===== src/rtl/fifo_pkg.sv =====
// Shared definitions for the FIFO sequencing controller: sizes, FSM state
// encodings and the arbitration grant encoding.
package fifo_pkg;

  localparam int AW    = 3;
  localparam int DEPTH = 2 ** AW;

  typedef logic [AW-1:0] ptr_t;
  typedef logic [AW:0]   cnt_t;

  // Occupancy value that means "every entry holds data"
  localparam cnt_t FULL_COUNT = cnt_t'(DEPTH);

  typedef enum logic [2:0] {
    IDLE     = 3'b000,
    WRITE    = 3'b001,
    READ     = 3'b010,
    WR_ERROR = 3'b011,
    RD_ERROR = 3'b100
  } state_e;

  typedef enum logic {
    GRANT_WR = 1'b0,
    GRANT_RD = 1'b1
  } grant_e;

  // True when the occupancy leaves no room for another write
  function automatic logic count_is_full(input cnt_t count);
    return count == FULL_COUNT;
  endfunction

  // True when the occupancy leaves nothing to read
  function automatic logic count_is_empty(input cnt_t count);
    return count == '0;
  endfunction

endpackage


===== src/rtl/fifo_ctrl_if.sv =====
// Request/status bundle between the producer/consumer side and the FIFO
// controller. The controller is the slave; requesters use the master view.
interface fifo_ctrl_if;
  import fifo_pkg::*;

  logic       wr_en;
  logic       rd_en;
  logic [2:0] state;
  ptr_t       head;
  ptr_t       tail;
  cnt_t       data_count;
  logic       we;
  logic       re;
  logic       full;
  logic       empty;
  logic       wr_ack;
  logic       wr_err;
  logic       rd_ack;
  logic       rd_err;

  modport master (
    output wr_en, rd_en,
    input  state, head, tail, data_count, we, re, full, empty,
           wr_ack, wr_err, rd_ack, rd_err
  );

  modport slave (
    input  wr_en, rd_en,
    output state, head, tail, data_count, we, re, full, empty,
           wr_ack, wr_err, rd_ack, rd_err
  );

endinterface


===== src/rtl/fifo_ctrl_calc.sv =====
// Combinational post-operation calculator: given the operation being
// performed this cycle, produce the pointer/count values that the registers
// load at the next edge, plus the register-file enables.
module fifo_ctrl_calc
  import fifo_pkg::*;
(
  input  state_e state,
  input  ptr_t   head,
  input  ptr_t   tail,
  input  cnt_t   data_count,
  output ptr_t   next_head,
  output ptr_t   next_tail,
  output cnt_t   next_data_count,
  output logic   we,
  output logic   re
);

  // Advance the pointer of the active operation; pointers wrap naturally
  // because DEPTH is a power of two. Error and idle states hold everything.
  always_comb begin
    next_head       = head;
    next_tail       = tail;
    next_data_count = data_count;
    we              = 1'b0;
    re              = 1'b0;
    case (state)
      WRITE: begin
        next_tail       = tail + ptr_t'(1);
        next_data_count = data_count + cnt_t'(1);
        we              = 1'b1;
      end
      READ: begin
        next_head       = head + ptr_t'(1);
        next_data_count = data_count - cnt_t'(1);
        re              = 1'b1;
      end
      default: ;
    endcase
  end

endmodule


===== src/rtl/fifo_ctrl.sv =====
// FIFO sequencing and arbitration controller. Each cycle picks a single
// register-file operation from the write/read requests, owns head, tail and
// occupancy, and reports ack/error status one cycle after the request.
module fifo_ctrl
  import fifo_pkg::*;
(
  input  logic        clk,
  input  logic        reset_n,
  fifo_ctrl_if.slave  bus
);

  state_e state_q, state_d;
  grant_e last_grant_q, last_grant_d;
  ptr_t   head_q, tail_q;
  cnt_t   count_q;
  logic   wr_ack_q, wr_ack_d;
  logic   wr_err_q, wr_err_d;
  logic   rd_ack_q, rd_ack_d;
  logic   rd_err_q, rd_err_d;

  ptr_t   next_head, next_tail;
  cnt_t   next_count;
  logic   calc_we, calc_re;

  fifo_ctrl_calc u_calc (
    .state           (state_q),
    .head            (head_q),
    .tail            (tail_q),
    .data_count      (count_q),
    .next_head       (next_head),
    .next_tail       (next_tail),
    .next_data_count (next_count),
    .we              (calc_we),
    .re              (calc_re)
  );

  // Choose the next operation against the post-op count so back-to-back
  // requests see the in-flight operation; ties at the extremes are forced,
  // otherwise they alternate using the last granted direction.
  always_comb begin
    state_d      = IDLE;
    last_grant_d = last_grant_q;
    case ({bus.wr_en, bus.rd_en})
      2'b10: state_d = count_is_full(next_count) ? WR_ERROR : WRITE;
      2'b01: state_d = count_is_empty(next_count) ? RD_ERROR : READ;
      2'b11: begin
        if (count_is_full(next_count)) begin
          state_d = READ;
        end else if (count_is_empty(next_count)) begin
          state_d = WRITE;
        end else if (last_grant_q == GRANT_RD) begin
          state_d = WRITE;
        end else begin
          state_d = READ;
        end
      end
      default: state_d = IDLE;
    endcase
    if (state_d == WRITE) begin
      last_grant_d = GRANT_WR;
    end else if (state_d == READ) begin
      last_grant_d = GRANT_RD;
    end
    wr_ack_d = (state_d == WRITE);
    wr_err_d = (state_d == WR_ERROR);
    rd_ack_d = (state_d == READ);
    rd_err_d = (state_d == RD_ERROR);
  end

  // FSM, grant history, pointer/count and status registers; reset discards
  // whatever operation is in flight so no pointer advances.
  always_ff @(posedge clk) begin
    if (!reset_n) begin
      state_q      <= IDLE;
      last_grant_q <= GRANT_RD;
      head_q       <= '0;
      tail_q       <= '0;
      count_q      <= '0;
      wr_ack_q     <= 1'b0;
      wr_err_q     <= 1'b0;
      rd_ack_q     <= 1'b0;
      rd_err_q     <= 1'b0;
    end else begin
      state_q      <= state_d;
      last_grant_q <= last_grant_d;
      head_q       <= next_head;
      tail_q       <= next_tail;
      count_q      <= next_count;
      wr_ack_q     <= wr_ack_d;
      wr_err_q     <= wr_err_d;
      rd_ack_q     <= rd_ack_d;
      rd_err_q     <= rd_err_d;
    end
  end

  assign bus.state      = state_q;
  assign bus.head       = head_q;
  assign bus.tail       = tail_q;
  assign bus.data_count = count_q;
  assign bus.we         = calc_we;
  assign bus.re         = calc_re;
  assign bus.full       = count_is_full(count_q);
  assign bus.empty      = count_is_empty(count_q);
  assign bus.wr_ack     = wr_ack_q;
  assign bus.wr_err     = wr_err_q;
  assign bus.rd_ack     = rd_ack_q;
  assign bus.rd_err     = rd_err_q;

endmodule

===== src/flat_wrapper.sv =====
// flat-port wrapper written by rule: the top's interface ports become plain ports
module fifo_ctrl_flat import fifo_pkg::*;
  (clk, reset_n, bus_wr_en, bus_rd_en, bus_state, bus_head, bus_tail, bus_data_count, bus_we, bus_re, bus_full, bus_empty, bus_wr_ack, bus_wr_err, bus_rd_ack, bus_rd_err);
  fifo_ctrl_if bus_i ();
  input  logic clk;
  input  logic reset_n;
  input wire logic [$bits(bus_i.wr_en)-1:0] bus_wr_en;
  input wire logic [$bits(bus_i.rd_en)-1:0] bus_rd_en;
  output wire logic [$bits(bus_i.state)-1:0] bus_state;
  output wire logic [$bits(bus_i.head)-1:0] bus_head;
  output wire logic [$bits(bus_i.tail)-1:0] bus_tail;
  output wire logic [$bits(bus_i.data_count)-1:0] bus_data_count;
  output wire logic [$bits(bus_i.we)-1:0] bus_we;
  output wire logic [$bits(bus_i.re)-1:0] bus_re;
  output wire logic [$bits(bus_i.full)-1:0] bus_full;
  output wire logic [$bits(bus_i.empty)-1:0] bus_empty;
  output wire logic [$bits(bus_i.wr_ack)-1:0] bus_wr_ack;
  output wire logic [$bits(bus_i.wr_err)-1:0] bus_wr_err;
  output wire logic [$bits(bus_i.rd_ack)-1:0] bus_rd_ack;
  output wire logic [$bits(bus_i.rd_err)-1:0] bus_rd_err;
  assign bus_i.wr_en = bus_wr_en;
  assign bus_i.rd_en = bus_rd_en;
  assign bus_state = bus_i.state;
  assign bus_head = bus_i.head;
  assign bus_tail = bus_i.tail;
  assign bus_data_count = bus_i.data_count;
  assign bus_we = bus_i.we;
  assign bus_re = bus_i.re;
  assign bus_full = bus_i.full;
  assign bus_empty = bus_i.empty;
  assign bus_wr_ack = bus_i.wr_ack;
  assign bus_wr_err = bus_i.wr_err;
  assign bus_rd_ack = bus_i.rd_ack;
  assign bus_rd_err = bus_i.rd_err;
  fifo_ctrl u_core (.clk(clk), .reset_n(reset_n), .bus(bus_i));
endmodule

===== config.mk =====
export PLATFORM = asap7
export DESIGN_NAME = fifo_ctrl_flat
export DESIGN_NICKNAME = d
export VERILOG_FILES = /design/src/rtl/fifo_pkg.sv /design/src/rtl/fifo_ctrl_if.sv /design/src/rtl/fifo_ctrl_calc.sv /design/src/rtl/fifo_ctrl.sv /design/src/flat_wrapper.sv
export SDC_FILE = /design/constraint.sdc
export NUM_CORES = 1
export LEC_CHECK = 0
export BUFFER_PORTS_ARGS = -buffer_cell BUFx2_ASAP7_75t_R
export CAP_MARGIN = 5
export CORE_MARGIN = 2
export CORE_UTILIZATION = 45
export CORNER = WC
export DETAILED_ROUTE_END_ITERATION = 7
export PLACE_DENSITY_LB_ADDON = 0.3
export SYNTH_ARGS = -nofsm -noshare
export SYNTH_HDL_FRONTEND = slang
export SYNTH_HIERARCHICAL = 1
export SYNTH_MINIMUM_KEEP_SIZE = 0
export SYNTH_SLANG_ARGS = --single-unit

===== constraint.sdc =====
# times in ps, capacitances in fF
create_clock -name clk -period 680 [get_ports clk]
set_input_delay 68 -clock clk [delete_from_list [all_inputs] [get_ports clk]]
set_output_delay 68 -clock clk [all_outputs]
set_load 3 [all_outputs]

==> reports/metrics.yaml, run 1 <==
critical_path:
  crit_top_cell: "INVx1"
  max_stage_delay_ps: 81
  cpLargestDelayFamily: "simple AND/OR/NAND/NOR gates"
  required_ps: 749
  regToRegSetupSlack_ps: 132
  worstRegToRegCells: 12
  worst-path-buf-inv: 4
  cp_cell_sequence: "INVx1, INVx1, OR3x2, INVx4, FAx1, INVx1, OR4x1, OA21x2, XNOR2x2, OR3x1, OA211x2, AO32x1"
  reg2reg_to: "u_core/bus.state[0]$_SDFF_PN0_"
  crit_type: "flop to flop"
  slowest_stage: "DFFHQNx1"
  cp-start-kind: "flop"
  cp_max_fo: 5
  timing.rr.start: "u_core/bus.state[1]$_SDFF_PN0_"
  worst_ep_arrival_time_ps: 617
  cp-end-kind: "flop"
floorplan:
  pin_count: 25
  die_h_um: 9.24
  die-area_um2: 85.3
  start_util_pct: 49.5
  fp.dieW_um: 9.24
  core-area_um2: 24.9
  row_count: 18
timing:
  period_needed_ps: 548
  fmaxAchievable_mhz: 1830
  setup-violations-final: 0
  final_max_slew_viol_count: 0
  hold_viol: 0
  worst_slew_pin_slew_ps: 86.4
  worst_slack_ps: 132
  rsz0062_at_grt: "false"
  tns_ps: 0
  finClkSkew_ps: 6.34
  fin_crit_sh_pct: 80.5
  slew_headroom_pct: 73.0
drt:
  routed-via-count: 833
  dr.pass1.iters: 2
  detail_route.wl_per_cell_um: 1.35
  drtAntennaViolNets: 0
  drt-total-wl_um: 214
  drc: 0
  dr.first_iter.drc_count: 40
  via_per_inst: 5.24
synthesis:
  yosysSeqAreaShare_pct: 40.2
  yosys_warnings: 34
  ys_seq_elements: 17
  ys.flop_type: "DFFHQNx1"
  synth_area_um2: 12.3
  synthCells: 98
  async_flop_share_pct: 0
  syn_avg_cell_area_um2: 0.126
  syn_nets: 103
  synth.distinct_cells: 28
cts:
  htree_levels: 1
  post_cts_resized: 0
  tritoncts: "built"
  clkTransAtPathRegs_ps: 46
  clockRootBuffer: "BUFx2"
  clock_latency_ps: 65
  numCtsBuffers: 3
  cts_setup_buffers: 0
  cts_hold_buf: 0
  clockBufferDepth: 2
  cts.sinks: 17
flow_run:
  maxCapViolCount: 0
placed_design:
  dp_hpwl_um: 184
  io_buffers: 24
  gp_congestion: 0.467
  place_ws_ps: 133
  dp_cells: 155
layout:
  multiInputGateArea_um2: 5.90
  layout-drive-gt1-share_pct: 46.3
  fillers: 153
  stdcell_count: 159
  diodes: 0
  seq_area_um2: 4.96
  area_growth_pct: 23.2
  finalNetCount: 129
pwr:
  ir_drop_v: 0.00367
  power_density_nw_per_um2: 7670
  p_leak_nw: 193
min_path:
  min_from: "bus_rd_en"
  min_path_cells: 2
  holdPathEnd: "u_core/bus.rd_ack$_SDFF_PN0_"
  min_path_type: "input port to flop"
status:
  status: "finished, final reports clean"
global_routing:
  grt_max_degree: 18
  grt_pass1_vias: 808
  grt-ovfl-total: 0
  track_usage_pct: 3.25
  grt_pass1_wl_um: 361
[cells by family after synthesis]
| family | synth area share (%) |
|---|---|
| adders and majority gates | 1.65 |
| xor gates and xnor gates | 11.9 |
| and+or+nand+nor | 24.2 |
| buffers and inverters | 11.9 |
| DFF | 40.2 |
| AOI/OAI and AO/OA | 10.0 |
[routing by layer]
| metal | global-route usage, % | routed length, um | vias up |
|---|---|---|---|
| M7 | 0 | 0 | - |
| M6 | 0 | 0 | 0 |
| M5 | 2.09 | 18 | 0 |
| M4 | 1.17 | 14 | 20 |
| M3 | 6.08 | 100 | 50 |
| M2 | 6.57 | 81 | 412 |
| M1 | - | - | 351 |
[cells in the mapped netlist, types with 3 or more instances]
master,instances,area [um^2]
NAND2x1,4,0.350
AND4x1,4,0.408
OR3x1,3,0.262
INVx1,24,1.05
DFFHQNx1,17,4.96
AND2x2,10,0.875
XNOR2x2,6,0.962
OA21x2,3,0.306
[how the worst max path moves through the flow]
| stage | start | to | slack, ps | depth (start not counted) |
|---|---|---|---|---|
| 3_3_place_gp | u_core/bus.state[1]$_SDFF_PN0_ | u_core/bus.state[0]$_SDFF_PN0_ | 140 | 12 |
| 3_5_place_dp | u_core/bus.state[1]$_SDFF_PN0_ | u_core/bus.state[0]$_SDFF_PN0_ | 133 | 12 |
| 5_1_grt | u_core/bus.state[1]$_SDFF_PN0_ | u_core/bus.state[0]$_SDFF_PN0_ | 114 | 12 |
| 6_report | u_core/bus.state[1]$_SDFF_PN0_ | u_core/bus.state[0]$_SDFF_PN0_ | 132 | 12 |
| 2_1_floorplan | u_core/bus.state[1]$_SDFF_PN0_ | u_core/bus.state[0]$_SDFF_PN0_ | 92 | 13 |
| 4_1_cts | u_core/bus.state[1]$_SDFF_PN0_ | u_core/bus.state[0]$_SDFF_PN0_ | 130 | 12 |
[where the power goes]
part | switching, mW | total (mW) | leakage [nW] | internal (mW)
Combinational | 0.0372 | 0.0681 | 144 | 0.0308
Sequential | 0.00270 | 0.0368 | 45.9 | 0.0341
Clock | 0.00686 | 0.0115 | 3.77 | 0.00465
Total | 0.0467 | 0.116 | 193 | 0.0696
[sequential cells by signal (all words and copies together), names as in the netlist]
name / cells
u_core/bus.tail: 3
u_core/bus.rd_err: 1
u_core/bus.state: 2
u_core/bus.wr_err: 1
u_core/bus.data_count: 4
u_core/last_grant_q: 1
u_core/bus.wr_ack: 1
u_core/bus.rd_ack: 1
u_core/bus.head: 3
[layout by cell type (no fill, tap or decap), types with 3 or more instances in the layout]
cell type  synthesis  layout
BUFx2              2      28
INVx1             24      24
DFFHQNx1          17      17
AND2x2            10      10
XNOR2x2            6       6
AND4x1             4       4
NAND2x1            4       4
OR3x1              3       3
OA21x2             3       3
[metrics by stage]
stage	hold slack (ps)	utilization [%]	area (um^2)	total power, mW
CTS	31.6	60.9	15.2	0.118
finish	31.8	60.9	15.2	0.116
global placement	110	59.8	14.9	0.106
global route	30.3	60.9	15.2	0.121
floorplan	71.3	-	12.3	0.0932
detailed placement	110	59.8	14.9	0.107
[area by class of cell]
cell class	count	share of cell area [%]
multi-input cells	52	38.9
flip-flops and latches	17	32.6
repair buffers	24	11.5
inverters	26	8.16
well taps	36	6.91
clock buffers	4	1.92
(Power assumes the default switching activity.)
==> inputs of run 2 (changes only) <==
clock period = 445 ps   (was 680 ps; I/O delays follow)
==> run 2 against run 1 <==
Compared with the run above: total power up 73%; the flow now finishes with violations (setup timing); worst hold slack got worse by 20 ps; register-to-register slack got worse by 200 ps; critical endpoint unchanged; global-route usage is 0.31 points higher; highest routed layer unchanged; final area is 10% higher; routed wire length grew 14%; non-clock buffer count up 17.
==> reports/metrics.yaml, run 2 (synthesized netlist as in run 1, its figures left out) <==
placed_design:
  place_ws_ps: -67.8  # -201 ps
  gp_congestion: 0.467  # about the same
  io_buffers: 24  # unchanged
  dpl-instance-area_um2: 16.0  # +7.0%
  dp_hpwl_um: 208  # +13%
drt:
  via_per_inst: 5.31  # +1.4%
  detail_route.wl_per_cell_um: 1.39  # +3.4%
  routed-via-count: 935  # +12%
  wl_m2_um: 77  # -4.9%
  drt-total-wl_um: 245  # +14%
  m3_length_um: 137  # +37%
  dr.first_iter.drc_count: 3  # -93%
  dr.pass1.iters: 2  # unchanged
  drtAntennaViolNets: 0  # unchanged
  wl_m4_um: 14  # unchanged
  drc: 0  # unchanged
layout:
  final_area_um2: 16.8  # +10%
  layout-drive-gt1-share_pct: 55.0  # +8.7 points
  area_growth_pct: 35.8
  layout_common_cells: "BUFx2 (42), INVx1 (22), DFFHQNx1 (17)"
  multiInputGateArea_um2: 6.04  # +2.2%
  fillers: 154  # +0.65%
  final_core_util_pct: 67.2  # +6.3 points
  finalNetCount: 146  # +13%
  largest_reg_flops: 4  # unchanged
  seq_area_um2: 4.96  # unchanged
  final_common_cell: "BUFx2"
  diodes: 0  # unchanged
floorplan:
  die_h_um: 9.24  # unchanged
  row_count: 18  # unchanged
  pin_count: 25  # unchanged
  die-area_um2: 85.3  # unchanged
  core-area_um2: 24.9  # unchanged
  fp.dieW_um: 9.24  # unchanged
  start_util_pct: 49.5  # unchanged
cts:
  clockRootBuffer: "BUFx2"
  clockBufferDepth: 2  # unchanged
  cts_hold_buf: 0  # unchanged
  clock_latency_ps: 65  # about the same
  cts.sinks: 17  # unchanged
  tritoncts: "built"
  clkTransAtPathRegs_ps: 45  # about the same
  numCtsBuffers: 3  # unchanged
  htree_levels: 1  # unchanged
global_routing:
  grt-ovfl-total: 0  # unchanged
  grt_pass1_vias: 897  # +11%
  track_usage_pct: 3.56  # +0.31 points
  grt_pass1_wl_um: 392  # +8.6%
  grt_max_degree: 18  # unchanged
critical_path:
  cp-start-kind: "flop"
  cp_max_fo: 3  # -2
  reg2reg_to: "u_core/bus.state[0]$_SDFF_PN0_"
  regToRegSetupSlack_ps: -64  # -196 ps
  crit_type: "flop to flop"
  required_ps: 514  # -235 ps
  cp-end-kind: "flop"
  cp-startpoint: "u_core/bus.state[1]$_SDFF_PN0_"
  timing.rr.start: "u_core/bus.state[1]$_SDFF_PN0_"
  worst_ep_arrival_time_ps: 578  # -39 ps
  cp-endpoint: "u_core/bus.state[0]$_SDFF_PN0_"
  worstRegToRegCells: 12  # unchanged
status:
  violations: "setup timing"
  status: "finished with violations"
timing:
  rsz0062_at_grt: "true"
  fmaxAchievable_mhz: 1970  # +7.6%
  final_max_slew_viol_count: 0  # unchanged
  worst_slew_pin_slew_ps: 84.9  # -1.54 ps
  fin_crit_sh_pct: 114  # +34 points
  setup-violations-final: 7  # +7
  slew_headroom_pct: 73.5  # +0.48 points
  finClkSkew_ps: 4.73  # -1.61 ps
  hold_viol: 0  # unchanged
  period_needed_ps: 509  # -38.8 ps
  whs_ps: 11.8  # -20.1 ps
  worst_slack_ps: -63.8  # -196 ps
pwr:
  combPwrFrac_pct: 63.2  # +4.7 points
  seq_power_share_pct: 27.9  # -3.7 points
  p_leak_nw: 225  # +16%
  sw_frac_of_total_pct: 39.5  # -0.63 points
  switching_power_mw: 0.0795  # +70%
  internal_power_mw: 0.122  # +75%
  power_density_nw_per_um2: 12000  # +57%
  ir_drop_v: 0.00548  # +49%
  clkPwrFrac_pct: 8.9  # -1.0 points
min_path:
  min_path_type: "input port to flop"
  min_path_cells: 2  # unchanged
flow_run:
  maxCapViolCount: 0  # unchanged
-- run 2: through the flow --
stage	total power, mW	TNS [ps]	cells
after floorplan	0.143	-571	98
after global placement	0.172	-294	168
after detailed placement	0.174	-333	168
after CTS	0.193	-321	174
after global routing	0.209	-452	176
final	0.201	-348	176
-- run 2: cell type report --
type	count	share of cell area [%]
timing repair buffer	41	18.8
clock buffer	4	1.74
sequential	17	29.6
multi-input combinational	52	36.0
inverter	26	7.57
tap	36	6.27
-- run 2: per-layer routing --
layer	share of wire (%)	vias up	GRT usage (%)
M7	0	-	0
M3	56	52	8.33
M5	6.5	0	1.90
M1	-	385	-
M4	5.7	22	1.22
M2	31	476	5.64
M6	0	0	0
-- run 2: what timing repair did --
item / in CTS / in global routing
pin swaps: 8 / 5
setup buffers: 2 / 2
endpoints found under the setup margin: 7 / 8
gates resized for setup: 0 / 2
-- run 2: worst min-delay path by stage --
stage	slack, ps	startpoint	endpoint
6_report	12	bus_rd_en	u_core/bus.rd_ack$_SDFF_PN0_
5_1_grt	9	bus_rd_en	u_core/bus.rd_ack$_SDFF_PN0_
4_1_cts	10	bus_rd_en	u_core/bus.rd_ack$_SDFF_PN0_
3_5_place_dp	89	bus_rd_en	u_core/bus.rd_ack$_SDFF_PN0_
3_3_place_gp	89	bus_rd_en	u_core/bus.rd_ack$_SDFF_PN0_
2_1_floorplan	48	bus_rd_en	u_core/bus.rd_ack$_SDFF_PN0_
-- run 2: power by group through the flow --
| stage | combinational (mW) | clock, mW | sequential (mW) |
|---|---|---|---|
| global route | 0.133 | 0.0192 | 0.0566 |
| floorplan | 0.0850 | 0 | 0.0577 |
| global placement | 0.115 | 0 | 0.0575 |
| detailed placement | 0.116 | 0 | 0.0579 |
| CTS | 0.119 | 0.0182 | 0.0562 |
| finish | 0.127 | 0.0180 | 0.0561 |
-- run 2: critical path, cell delays in order, from the launching register on --
cell,delay (ps)
DFFHQNx1,88
INVx2,19
INVx2,12
OR3x2,58
INVx4,15
FAx1,28
INVx1,20
OR4x1,25
OA21x2,32
XNOR2x2,58
OR3x1,54
OA211x2,55
AO32x1,46
==> inputs of run 3 (changes only) <==
SKIP_LAST_GASP = 1   (was default)
==> run 3 against run 2 <==
Compared with the run above: the flow still finishes with violations (setup timing); via count grew 0.11%; sequential power is essentially flat; register-to-register slack is essentially flat; combinational power is essentially flat; final area is the same; first-iteration DRC count is the same; die area is the same; worst hold slack lost 0.14 ps; clock-buffer cell count is the same; critical path depth is the same; clock skew is essentially flat; fmax is essentially flat; critical path type unchanged; largest power group unchanged.
==> reports/metrics.yaml, run 3 (synthesized netlist as in run 1, its figures left out) <==
drt:
  detail_route.wl_per_cell_um: 1.39  # -0.41%
  via_per_inst: 5.32  # +0.11%
  drtAntennaViolNets: 0  # unchanged
  routed-via-count: 936  # +0.11%
  drc: 0  # unchanged
  dr.first_iter.drc_count: 3  # unchanged
  wl_m2_um: 78  # +1.3%
  wl_m4_um: 13  # -7.1%
  dr.pass1.iters: 2  # unchanged
  drt-total-wl_um: 244  # -0.41%
  m3_length_um: 136  # -0.73%
pwr:
  finalPower_mw: 0.201  # about the same
  seq_power_share_pct: 27.9  # about the same
  internal_power_mw: 0.122  # about the same
  power_density_nw_per_um2: 12000  # about the same
  ir_drop_v: 0.00548  # about the same
  switching_power_mw: 0.0795  # about the same
  sw_frac_of_total_pct: 39.5  # about the same
  p_leak_nw: 225  # unchanged
  combPwrFrac_pct: 63.2  # about the same
  clkPwrFrac_pct: 8.9  # about the same
critical_path:
  crit_type: "flop to flop"
  cp-end-kind: "flop"
  slowest_stage: "DFFHQNx1"
  max_stage_delay_ps: 88  # about the same
  worst-path-buf-inv: 4  # unchanged
  worst_ep_arrival_time_ps: 578  # about the same
  regToRegSetupSlack_ps: -64  # about the same
  cp_max_fo: 3  # unchanged
  cp-start-kind: "flop"
  timing.rr.start: "u_core/bus.state[1]$_SDFF_PN0_"
  cp_cell_sequence: "INVx2, INVx2, OR3x2, INVx4, FAx1, INVx1, OR4x1, OA21x2, XNOR2x2, OR3x1, OA211x2, AO32x1"
  worstRegToRegCells: 12  # unchanged
  path_depth: 12  # unchanged
  required_ps: 514  # about the same
  reg2reg_to: "u_core/bus.state[0]$_SDFF_PN0_"
  crit_top_cell: "INVx2"
  cpLargestDelayFamily: "simple AND/OR/NAND/NOR gates"
timing:
  period_needed_ps: 509  # -0.0556 ps
  final_max_slew_viol_count: 0  # unchanged
  worst_slew_pin_slew_ps: 83.4  # -1.54 ps
  worst_slack_ps: -63.7  # +0.0556 ps
  setup-violations-final: 7  # unchanged
  whs_ps: 11.6  # -0.144 ps
  fmaxAchievable_mhz: 1970  # about the same
  rsz0062_at_grt: "true"
  tns_ps: -347  # +0.997 ps
  slew_headroom_pct: 73.9  # +0.48 points
  hold_viol: 0  # unchanged
  finClkSkew_ps: 4.76  # +0.0307 ps
  fin_crit_sh_pct: 114  # about the same
cts:
  clockRootBuffer: "BUFx2"
  numCtsBuffers: 3  # unchanged
  cts.sinks: 17  # unchanged
  htree_levels: 1  # unchanged
  clock_latency_ps: 65  # about the same
  clkTransAtPathRegs_ps: 45  # about the same
  clockBufferDepth: 2  # unchanged
  tritoncts: "built"
  cts_hold_buf: 0  # unchanged
floorplan:
  fp.dieW_um: 9.24  # unchanged
  start_util_pct: 49.5  # unchanged
  die_h_um: 9.24  # unchanged
  die-area_um2: 85.3  # unchanged
  row_count: 18  # unchanged
  core-area_um2: 24.9  # unchanged
  pin_count: 25  # unchanged
layout:
  fillers: 154  # unchanged
  final_common_cell: "BUFx2"
  multiInputGateArea_um2: 6.04  # unchanged
  area_growth_pct: 35.8  # unchanged
  layout-drive-gt1-share_pct: 55.0  # unchanged
  finalNetCount: 146  # unchanged
  diodes: 0  # unchanged
  layout_common_cells: "BUFx2 (42), INVx1 (22), DFFHQNx1 (17)"
  largest_reg_flops: 4  # unchanged
  seq_area_um2: 4.96  # unchanged
  final_area_um2: 16.8  # unchanged
global_routing:
  grt_pass1_vias: 897  # unchanged
  grt_pass1_wl_um: 392  # unchanged
  grt-ovfl-total: 0  # unchanged
  track_usage_pct: 3.56  # unchanged
  grt_max_degree: 18  # unchanged
min_path:
  holdPathEnd: "u_core/bus.rd_ack$_SDFF_PN0_"
  min_path_cells: 2  # unchanged
  min_path_type: "input port to flop"
  min_from: "bus_rd_en"
status:
  violations: "setup timing"
  status: "finished with violations"
placed_design:
  dpl-instance-area_um2: 16.0  # unchanged
  place_ws_ps: -67.8  # unchanged
  dp_hpwl_um: 208  # unchanged
  gp_congestion: 0.467  # unchanged
  io_buffers: 24  # unchanged
flow_run:
  maxCapViolCount: 0  # unchanged
## run 3: repair_timing
action / CTS / global route
setup endpoints to repair: 7 / 8
cloned: 0 / 0
setup buffers: 2 / 2
pin swaps: 8 / 4
gates resized for setup: 0 / 2
## run 3: how the worst max path moves through the flow
stage                                         from                             end  slack [ps]
finish              u_core/bus.state[1]$_SDFF_PN0_  u_core/bus.state[0]$_SDFF_PN0_         -64
global route        u_core/bus.state[1]$_SDFF_PN0_  u_core/bus.state[0]$_SDFF_PN0_         -79
CTS                 u_core/bus.state[1]$_SDFF_PN0_  u_core/bus.state[0]$_SDFF_PN0_         -67
detailed placement  u_core/bus.state[1]$_SDFF_PN0_  u_core/bus.state[0]$_SDFF_PN0_         -68
global placement    u_core/bus.state[1]$_SDFF_PN0_  u_core/bus.state[0]$_SDFF_PN0_         -61
floorplan           u_core/bus.state[1]$_SDFF_PN0_  u_core/bus.state[0]$_SDFF_PN0_        -125
## run 3: per-stage QoR
step           instances  util [%]
6_report             176      67.2
3_5_place_dp         168      64.0
5_1_grt              176      67.2
4_1_cts              174      65.7
3_3_place_gp         168      64.0
2_1_floorplan         98         -
## run 3: power by group through the flow
stage / Sequential (mW) / Clock (mW) / Combinational (mW)
5_1_grt: 0.0566 / 0.0192 / 0.133
6_report: 0.0561 / 0.0180 / 0.127
2_1_floorplan: 0.0577 / 0 / 0.0850
3_3_place_gp: 0.0575 / 0 / 0.115
3_5_place_dp: 0.0579 / 0 / 0.116
4_1_cts: 0.0562 / 0.0182 / 0.119
## run 3: area by class of cell
| cell class | instances | area share, % |
|---|---|---|
| timing repair buffer | 41 | 18.8 |
| inverter | 26 | 7.57 |
| clock buffer | 4 | 1.74 |
| multi-input combinational | 52 | 36.0 |
| tap | 36 | 6.27 |
| sequential | 17 | 29.6 |
## run 3: per-layer routing
layer	up-vias	GRT usage (%)	part of all wire, %
M6	0	0	0
M3	48	8.33	56
M1	385	-	-
M7	-	0	0
M4	22	1.22	5.3
M5	0	1.90	6.6
M2	481	5.64	32
## run 3: worst reg2reg max path, stage by stage (launching register included)
cell and delay (ps):
DFFHQNx1 88, INVx2 19, INVx2 12, OR3x2 58, INVx4 15, FAx1 28, INVx1 20, OR4x1 25
OA21x2 32, XNOR2x2 58, OR3x1 54, OA211x2 55, AO32x1 46
